===== src/rtl/idma_desc64_pkg.sv =====
// Shared types and constants for the desc64 descriptor writer: flag layout,
// beat offsets, request/descriptor structs and the writer FSM states.
package idma_desc64_pkg;

    localparam int unsigned ADDR_WIDTH = 64;
    localparam int unsigned DATA_WIDTH = 64;

    typedef logic [ADDR_WIDTH-1:0] addr_t;
    typedef logic [DATA_WIDTH-1:0] data_t;

    // Bit positions inside the 32-bit desc64 flags field
    localparam int unsigned FLAG_IRQ         = 0;
    localparam int unsigned FLAG_SRC_BURST   = 1;
    localparam int unsigned FLAG_DST_BURST   = 3;
    localparam int unsigned FLAG_DECOUPLE_RW = 5;
    localparam int unsigned FLAG_DECOUPLE_AW = 6;
    localparam int unsigned FLAG_REDUCE_LEN  = 7;
    localparam int unsigned FLAG_SRC_CACHE   = 8;
    localparam int unsigned FLAG_DST_CACHE   = 12;
    localparam int unsigned FLAG_AXI_ID      = 16;

    localparam logic [4:0] OFFSET_WORD0 = 5'd0;
    localparam logic [4:0] OFFSET_NEXT  = 5'd8;
    localparam logic [4:0] OFFSET_SRC   = 5'd16;
    localparam logic [4:0] OFFSET_DST   = 5'd24;

    typedef enum logic [1:0] {
        ST_IDLE,
        ST_WRITE,
        ST_WAIT_RSP,
        ST_DONE
    } state_e;

    typedef struct packed {
        logic [1:0] burst;
        logic [3:0] cache;
        logic       lock;
        logic [2:0] prot;
        logic [3:0] qos;
    } axi_opt_t;

    typedef struct packed {
        logic       decouple_aw;
        logic       decouple_rw;
        logic       src_reduce_len;
        logic       dst_reduce_len;
        logic [2:0] src_max_llen;
        logic [2:0] dst_max_llen;
    } backend_opt_t;

    typedef struct packed {
        logic [7:0]   axi_id;
        axi_opt_t     src;
        axi_opt_t     dst;
        backend_opt_t beo;
        logic         last;
    } opt_t;

    typedef struct packed {
        addr_t length;
        addr_t src_addr;
        addr_t dst_addr;
        opt_t  opt;
    } idma_req_t;

    // First member is most significant, so length lands in bits [31:0]
    typedef struct packed {
        addr_t       dest_addr;
        addr_t       src_addr;
        addr_t       next;
        logic [31:0] flags;
        logic [31:0] length;
    } descriptor_t;

    typedef data_t [3:0] desc_words_t;

    // Publish-last order: the word holding length/flags is written after the rest
    function automatic logic [4:0] beat_offset(input logic [1:0] beat);
        logic [4:0] offset;
        offset = OFFSET_WORD0;
        case (beat)
            2'd0:    offset = OFFSET_NEXT;
            2'd1:    offset = OFFSET_SRC;
            2'd2:    offset = OFFSET_DST;
            default: offset = OFFSET_WORD0;
        endcase
        return offset;
    endfunction

endpackage


===== src/rtl/idma_desc64_packer.sv =====
// Combinational encoder: backend request + next pointer + irq -> desc64 image,
// with a flag for lengths that do not fit the 32-bit length field.
module idma_desc64_packer
    import idma_desc64_pkg::*;
(
    input  idma_req_t   idma_req_i,
    input  addr_t       next_i,
    input  logic        irq_i,
    output descriptor_t desc_o,
    output logic        overflow_o
);

    // Options with no home in the desc64 format are intentionally discarded
    logic unused_opt_fields;
    assign unused_opt_fields = ^{idma_req_i.opt.src.lock, idma_req_i.opt.src.prot,
                                 idma_req_i.opt.src.qos, idma_req_i.opt.dst.lock,
                                 idma_req_i.opt.dst.prot, idma_req_i.opt.dst.qos,
                                 idma_req_i.opt.beo.src_max_llen,
                                 idma_req_i.opt.beo.dst_max_llen, idma_req_i.opt.last};

    always_comb begin
        // NOTE: every field gets a default first so no path leaves a bit unassigned (no latch).
        desc_o                              = '0;
        desc_o.length                       = idma_req_i.length[31:0];
        desc_o.next                         = next_i;
        desc_o.src_addr                     = idma_req_i.src_addr;
        desc_o.dest_addr                    = idma_req_i.dst_addr;
        desc_o.flags[FLAG_IRQ]              = irq_i;
        desc_o.flags[FLAG_SRC_BURST +: 2]   = idma_req_i.opt.src.burst;
        desc_o.flags[FLAG_DST_BURST +: 2]   = idma_req_i.opt.dst.burst;
        desc_o.flags[FLAG_DECOUPLE_RW]      = idma_req_i.opt.beo.decouple_rw;
        desc_o.flags[FLAG_DECOUPLE_AW]      = idma_req_i.opt.beo.decouple_aw;
        desc_o.flags[FLAG_REDUCE_LEN]       = idma_req_i.opt.beo.src_reduce_len
                                            | idma_req_i.opt.beo.dst_reduce_len;
        desc_o.flags[FLAG_SRC_CACHE +: 4]   = idma_req_i.opt.src.cache;
        desc_o.flags[FLAG_DST_CACHE +: 4]   = idma_req_i.opt.dst.cache;
        desc_o.flags[FLAG_AXI_ID +: 8]      = idma_req_i.opt.axi_id;
    end

    assign overflow_o = |idma_req_i.length[ADDR_WIDTH-1:32];

endmodule


===== src/rtl/idma_desc64_writer.sv =====
// Writes one desc64 descriptor as four 64-bit beats over a req/gnt/rsp bus
// and reports completion, with any bus or encoding error, as a single pulse.
module idma_desc64_writer
    import idma_desc64_pkg::*;
#(
    parameter int unsigned AddrWidth = ADDR_WIDTH
) (
    input  logic                 clk_i,
    input  logic                 rst_i,
    input  logic                 req_valid_i,
    output logic                 req_ready_o,
    input  idma_req_t            idma_req_i,
    input  logic [AddrWidth-1:0] next_i,
    input  logic                 irq_i,
    input  logic [AddrWidth-1:0] desc_addr_i,
    output logic                 mem_req_o,
    input  logic                 mem_gnt_i,
    output logic [AddrWidth-1:0] mem_addr_o,
    output logic                 mem_we_o,
    output logic [63:0]          mem_wdata_o,
    output logic [7:0]           mem_strb_o,
    input  logic                 mem_rsp_valid_i,
    input  logic                 mem_rsp_error_i,
    output logic                 done_o,
    output logic                 error_o
);

    state_e                state_q, state_d;
    descriptor_t           desc_packed, desc_q;
    desc_words_t           desc_words;
    logic                  overflow;
    logic [AddrWidth-6:0]  base_q;
    logic [1:0]            beat_q;
    logic [2:0]            rsp_cnt_q, rsp_cnt_nxt, issued;
    logic                  err_q;
    logic                  accept, beat_gnt, last_beat, rsp_accept;
    logic [4:0]            offset;

    idma_desc64_packer i_packer (
        .idma_req_i (idma_req_i),
        .next_i     (next_i),
        .irq_i      (irq_i),
        .desc_o     (desc_packed),
        .overflow_o (overflow)
    );

    assign accept    = req_valid_i && req_ready_o;
    assign beat_gnt  = (state_q == ST_WRITE) && mem_gnt_i;
    assign last_beat = beat_gnt && (beat_q == 2'd3);

    // Beats granted so far, including one granted this very cycle
    always_comb begin
        issued = 3'd0;
        case (state_q)
            ST_WRITE:    issued = {1'b0, beat_q} + {2'b00, beat_gnt};
            ST_WAIT_RSP: issued = 3'd4;
            default:     issued = 3'd0;
        endcase
    end

    assign rsp_accept  = mem_rsp_valid_i && (rsp_cnt_q < issued);
    assign rsp_cnt_nxt = rsp_cnt_q + {2'b00, rsp_accept};

    always_ff @(posedge clk_i) begin
        // NOTE: sequential state uses non-blocking assignments so every register samples pre-edge values.
        if (rst_i) begin
            state_q <= ST_IDLE;
        end else begin
            state_q <= state_d;
        end
    end

    always_comb begin
        state_d = state_q;
        case (state_q)
            ST_IDLE:     if (accept) state_d = ST_WRITE;
            ST_WRITE:    if (last_beat) state_d = (rsp_cnt_nxt == 3'd4) ? ST_DONE : ST_WAIT_RSP;
            ST_WAIT_RSP: if (rsp_cnt_nxt == 3'd4) state_d = ST_DONE;
            ST_DONE:     state_d = ST_IDLE;
            default:     state_d = ST_IDLE;
        endcase
    end

    always_ff @(posedge clk_i) begin
        if (rst_i) begin
            // NOTE: the descriptor register is plain flops, not a RAM, so clearing it on reset is cheap and deterministic.
            desc_q    <= '0;
            base_q    <= '0;
            beat_q    <= '0;
            rsp_cnt_q <= '0;
            err_q     <= 1'b0;
        end else begin
            if (accept) begin
                desc_q    <= desc_packed;
                base_q    <= desc_addr_i[AddrWidth-1:5];
                beat_q    <= '0;
                rsp_cnt_q <= '0;
                err_q     <= overflow || (desc_addr_i[4:0] != 5'd0);
            end
            if (beat_gnt) beat_q <= beat_q + 2'd1;
            if (rsp_accept) begin
                rsp_cnt_q <= rsp_cnt_nxt;
                if (mem_rsp_error_i) err_q <= 1'b1;
            end
            if (state_q == ST_DONE) begin
                beat_q    <= '0;
                rsp_cnt_q <= '0;
                err_q     <= 1'b0;
            end
        end
    end

    assign desc_words = desc_q;
    assign offset     = beat_offset(beat_q);

    always_comb begin
        req_ready_o = (state_q == ST_IDLE);
        mem_req_o   = (state_q == ST_WRITE);
        mem_we_o    = (state_q == ST_WRITE);
        mem_strb_o  = 8'hFF;
        mem_addr_o  = {base_q, offset};
        mem_wdata_o = desc_words[offset[4:3]];
        done_o      = (state_q == ST_DONE);
        error_o     = (state_q == ST_DONE) && err_q;
    end

    // Responses with nothing outstanding are dropped; flag them in simulation
    rsp_without_beat: assert property (@(posedge clk_i) disable iff (rst_i)
        mem_rsp_valid_i |-> rsp_accept);

endmodule


===== config.mk =====
export PLATFORM = ihp-sg13g2
export DESIGN_NAME = idma_desc64_writer
export DESIGN_NICKNAME = d
export VERILOG_FILES = /design/src/rtl/idma_desc64_pkg.sv /design/src/rtl/idma_desc64_packer.sv /design/src/rtl/idma_desc64_writer.sv
export SDC_FILE = /design/constraint.sdc
export NUM_CORES = 1
export LEC_CHECK = 0
export BUFFER_PORTS_ARGS = -buffer_cell sg13g2_buf_2
export CAP_MARGIN = 5
export CORE_UTILIZATION = 38
export DETAILED_ROUTE_END_ITERATION = 10
export PLACE_DENSITY_LB_ADDON = 0.25
export SYNTH_ARGS = -nofsm -noshare
export SYNTH_HDL_FRONTEND = slang
export SYNTH_HIERARCHICAL = 1
export SYNTH_SLANG_ARGS = --single-unit

===== constraint.sdc =====
create_clock -name clk_i -period 1.1 [get_ports clk_i]
set_input_delay 0 -clock clk_i [delete_from_list [all_inputs] [get_ports clk_i]]
set_output_delay 0 -clock clk_i [all_outputs]
set_load 0.01 [all_outputs]

==> qor.txt, run 1 <==
status: finished with violations
failing checks: setup timing
Tcrit/Tclk final: 102%
global route overflow: 0
Pint: 26.4 mW
Comb pwr share: 11.3%
Cell variety after synth: 31
register area share after synthesis: 51.0%
final setup skew: 4.94 ps
FF-to-FF Start: beat_q[0]$_SDFFE_PP0P_
most used cell along the critical path: buf_8
clk sinks: 323
GRT Overall Usage: 9.77%
slowest CP cell: mux4_1
Switching Fraction: 17.2%
CTS tree: built
largest net degree at the start of global routing: 9
I/O Buffers: 480
syn avg cell area: 17.2 sq um
Worst Path Arrival: 1130 ps
Bufs on Longest Clock Path: 3
first-pass GRT wire length: 117000 um
Die Area: 103000 sq um
tap cells: 0
Largest delay share family, worst path: buffers and inverters
drt drc: 0
dominant cells by area after synthesis: dfrbpq_1 51%, nand2_1 14%, a21oi_1 8.2%
DR pass1 iterations: 5
worst-path fanout max: 7
core area: 80800 sq um
area grow syn2layout: 45.4%
worst setup path category: reg -> out
max cap viols: 0
unrepaired setup endpoints after global routing: yes
Static Leak: 2650 nW
commonest register cell after synthesis: dfrbpq_1
Initial Utilization: 38.4%
fin cells: 2843
Critical Path Start: beat_q[0]$_SDFFE_PP0P_
top cell type's share of synthesized area: 51.0%
dpl hpwl: 59100 um
max-fanout violation count: 0
num rows: 75
Worst-Margin Slew: 219 ps
Yosys reg bits: 323
final worst path period need: 1130 ps
final WL: 78800 um
die width: 321 um
Synth area leader: dfrbpq_1
Setup Total Neg Slack: -39.9 ps
Final nets: 3211
Slew Limit Fails: 0
I/O Pins: 515
mapped cell area: 31000 sq um
pre-CTS WS: -219 ps
n_diodes: 0
startpoint class of the critical path: flop
Worst VDD drop: 33400 uV
Flop pwr share: 53.0%
H-tree levels: 3
relative slew slack: 91.3%
vias per inst: 5.25
clk slew on worst S/H paths: 20 ps
number of buffers created by CTS: 50
Worst Min Path Start: desc_addr_i[4]
Cell Chain, Critical Path: buf_8 > buf_8 > buf_16 > mux4_1 > buf_2
most common cell in the netlist: nand2_1
Fmax: 0.889 GHz
Final setup viols: 4
CP endpoint kind: output port
slowest stage delay, CP: 260 ps
Die Y: 321 um
vias after detailed routing: 14900
Clock Latency Late Sink: 280 ps
worst path bufs/invs: 4
Clock Tree Root: buf_16
commonest cells in the netlist: 597 x nand2_1, 323 x dfrbpq_1, 305 x buf_1
post-route ant nets: 0
vias in the first global route: 15900
Final Worst Setup Slack: -25.4 ps
GPL Wtd Cong: 0.616
part of the power in the clock network: 35.7%
WL/cell: 27.7 um
Yosys warnings: 4
power per standard cell area: 706 nW/um^2
drt first-iter violations: 721
worst hold-check path type: in -> reg
synthesized instance count: 1806
dpl cells: 2461
share of cells above drive strength 1: 28.6%
initial antenna violation count: 0
Net Sw Power: 5.48 mW
Critical Path RT: 1100 ps
Final Hold Fails: 0
-- flip-flops by register name (all words and copies together) (netlist names) --
name and count:
desc_q 256, beat_q 2, rsp_cnt_q 3, base_q 59, err_q 1, state_q 2
-- what timing repair did --
item                       in CTS  in global routing
hold endpoints to repair      310                  0
hold buffers                  312                  0
setup buffers                   7                  5
pin swaps                       0                  8
gates resized for setup        41                122
setup endpoints to repair      99                245
-- placed cells by master, fill, tap and decap left out, types with 56 or more instances in the layout --
master and n:
a21oi_1 265, a21oi_2 56, buf_1 112, buf_16 74
buf_2 517, dfrbpq_1 321, dlygate4sd3_1 312, mux4_1 64
nand2_1 563, nand2_2 74, tiehi 331
-- area by class of cell --
cell class	instances	area (sq um)
clock buffer	58	2630
timing repair buffer	1036	12900
sequential	323	15800
tie	342	2480
inverter	7	38.1
multi-input combinational	1077	11200
fill	4149	35700
-- tightest hold or removal path, cell delays in order --
cell	delay [ps]
buf_2	60
nor4_2	50
or2_1	110
o21ai_1	40
-- per-stage QoR --
step / util, % / hold slack, ps / power (mW) / cell area [sq um]
after floorplan: - / 99.2 / 18.7 / 33500
after global placement: 44.7 / 169 / 19.6 / 36200
after detailed placement: 44.8 / 173 / 19.6 / 36200
after CTS: 54.9 / 7.22 / 31.8 / 44400
after global routing: 55.8 / 20.0 / 32.8 / 45100
final: 55.8 / 46.8 / 31.9 / 45100
-- kinds of logic after synthesis --
logic type | synth area share [%]
other cells | 0.0702
flops | 51.0
compound gates | 10.5
xor+xnor | 0.0468
simple gates | 16.9
mux | 7.86
buf+inv | 13.5
-- path summary, 6_finish.rpt --
kind                              endpoint  slack, ps  cells after the start
setup / recovery           mem_wdata_o[53]        -30                      5
hold / removal            err_q$_SDFF_PP0_         50                      4
setup reg to reg   state_q[0]$_SDFFE_PP0P_         40                      7
hold reg to reg   desc_q[236]$_SDFFE_PP0P_        300                      2
-- power by group through the flow --
stage	logic, mW	clock network [mW]	registers [mW]
after floorplan	1.78	0	16.9
after global placement	2.59	0	17.0
after detailed placement	2.63	0	17.0
after CTS	3.39	11.5	16.9
after global routing	3.88	12.0	16.9
final	3.59	11.4	16.9
-- layer usage --
layer	GRT usage, %	up-vias	wire length, um
Metal5	0	-	0
Metal3	15.1	284	34100
Metal2	24.7	6897	42700
Metal1	-	7749	-
Metal4	0.224	0	2060
Note: power is estimated with default switching activity, not from simulation.
==> run 2, diff against run 1 <==
Settings changed: SETUP_SLACK_MARGIN set to 0.5.
==> run 2 against run 1 <==
Net effect: the flow still finishes with violations (setup timing); maximum frequency is 3.1% lower; worst setup slack worse by 36 ps; final cell count increased by 3.3%; sequential power about the same; wire length increased by 16%; critical endpoint is now desc_q[252]$_SDFFE_PP0P_; highest routed layer is now Metal5.
==> qor.txt, run 2 (synthesis gave the netlist of run 1 again) <==
status: finished with violations
failing checks: setup timing
Worst VDD drop: 54000 uV
unrepaired setup endpoints after global routing: yes
relative slew slack: 88.4%
global route overflow: 0
worst-path fanout max: 8
Bufs on Longest Clock Path: 3
H-tree levels: 3
worst path bufs/invs: 5
vias in the first global route: 16600
I/O Buffers: 480
GPL Wtd Cong: 0.564
Worst-Margin Slew: 292 ps
startpoint class of the critical path: flop
max cap viols: 0
Clock Latency Late Sink: 280 ps
Largest delay share family, worst path: buffers and inverters
Final nets: 3306
Setup Total Neg Slack: -1040 ps
die width: 321 um
final worst path period need: 1160 ps
final hold slack: 33.7 ps
Net Sw Power: 6.13 mW
Cell Chain, Critical Path: nor2_2 > and2_2 > buf_8 > buf_8 > buf_16 > buf_16 > buf_16 > nand2_2 > a21oi_2
GRT Overall Usage: 10.5%
Clock Tree Root: buf_16
max-fanout violation count: 0
Final Worst Setup Slack: -61.4 ps
Comb pwr share: 15.2%
Slew Limit Fails: 0
worst hold-check path type: in -> reg
first-pass GRT wire length: 126000 um
WL/cell: 31.0 um
vias after detailed routing: 15900
slowest CP cell: dfrbpq_2
Tcrit/Tclk final: 106%
Die Y: 321 um
Die Area: 103000 sq um
drt drc: 0
share of cells above drive strength 1: 48.5%
Fmax: 0.861 GHz
tap cells: 0
CTS tree: built
final WL: 91200 um
most used cell along the critical path: buf_16
area grow syn2layout: 68.2%
core area: 80800 sq um
post-route ant nets: 0
most frequent cells in the layout: 460 x buf_2, 331 x tiehi, 325 x nand2_1
dpl hpwl: 59000 um
drt first-iter violations: 866
worst setup path category: reg -> reg
pre-CTS WS: -179 ps
power per standard cell area: 643 nW/um^2
clk sinks: 323
Initial Utilization: 38.4%
CP endpoint kind: flop
max FFs per register: 256
vias per inst: 5.42
biggest regs: desc_q x256, base_q x59, rsp_cnt_q x3
Final Hold Fails: 0
Filler cells: 3561
Final setup viols: 87
DR pass1 iterations: 5
clk slew on worst S/H paths: 30 ps
most common library cell in the layout ignoring fill and taps: buf_2
Switching Fraction: 18.3%
Critical Path RT: 1250 ps
Flop pwr share: 50.5%
Most flops, register: desc_q
n_diodes: 0
I/O Pins: 515
num rows: 75
fin util: 64.5%
final setup skew: 7.24 ps
part of the power in the clock network: 34.3%
initial antenna violation count: 0
slowest stage delay, CP: 190 ps
Pint: 27.4 mW
Static Leak: 2420 nW
Worst Path Arrival: 1310 ps
number of buffers created by CTS: 50
largest net degree at the start of global routing: 9
run 2: cell types whose count changed in the layout (fill, tap and decap cells not counted), moves of 60 or more:
cell / before / now
nand2_1: 563 / 325
nand2_2: 74 / 312
buf_8: 51 / 111
buf_16: 74 / 160
a21oi_1: 265 / 16
a21oi_2: 56 / 305
run 2: what timing repair did:
item,CTS,global route
hold buffers,311,0
pin swaps,311,164
setup buffers,54,63
setup endpoints to repair,452,453
endpoints found under the hold margin,311,0
resized for setup,703,259
run 2: final timing paths:
path                           startpoint                       end  slack [ps]  cells past startpoint
setup / recovery  state_q[0]$_SDFFE_PP0P_  desc_q[252]$_SDFFE_PP0P_         -60                      9
hold / removal            mem_rsp_valid_i          err_q$_SDFF_PP0_          30                      4
setup reg to reg  state_q[0]$_SDFFE_PP0P_  desc_q[252]$_SDFFE_PP0P_         -60                      9
hold reg to reg   desc_q[16]$_SDFFE_PP0P_   desc_q[16]$_SDFFE_PP0P_         290                      2
run 2: layer usage:
metal / routed length [um] / GRT usage, % / part of all wire [%] / vias to the layer above
Metal4: 3730 / 0.390 / 4.1 / 5
Metal2: 48700 / 26.1 / 53 / 7525
Metal3: 38700 / 16.6 / 42 / 434
Metal1: - / - / - / 7949
Metal5: 34 / 0 / 0.037 / -
run 2: tightest hold or removal path, cell delays in order:
cell,delay (ps)
buf_2,60
nor2b_1,100
nand2_1,60
o21ai_1,60
run 2: metrics by stage:
| stage | area (sq um) | power (mW) | instances |
|---|---|---|---|
| 6_report | 52200 | 33.5 | 2938 |
| 5_1_grt | 52200 | 34.3 | 2938 |
| 4_1_cts | 49800 | 32.9 | 2875 |
| 3_5_place_dp | 36100 | 19.6 | 2452 |
| 3_3_place_gp | 36000 | 19.6 | 2451 |
| 2_1_floorplan | 34200 | 18.9 | 2145 |
run 2: final cells by class:
cell class	instances	area, sq um	share of cell area [%]
Clock buffer	58	2630	5.04
Inverter	7	43.5	0.0835
Multi-Input combinational cell	1077	13400	25.7
Sequential cell	323	15900	30.5
Tie cell	342	2480	4.76
Timing Repair Buffer	1131	17700	33.9
run 2: power by group through the flow:
stage,Combinational [mW],Sequential (mW),Clock [mW]
3_3_place_gp,2.57,17.0,0
2_1_floorplan,1.92,17.0,0
4_1_cts,4.52,16.9,11.6
5_1_grt,5.38,17.0,12.0
3_5_place_dp,2.60,17.0,0
6_report,5.10,16.9,11.5
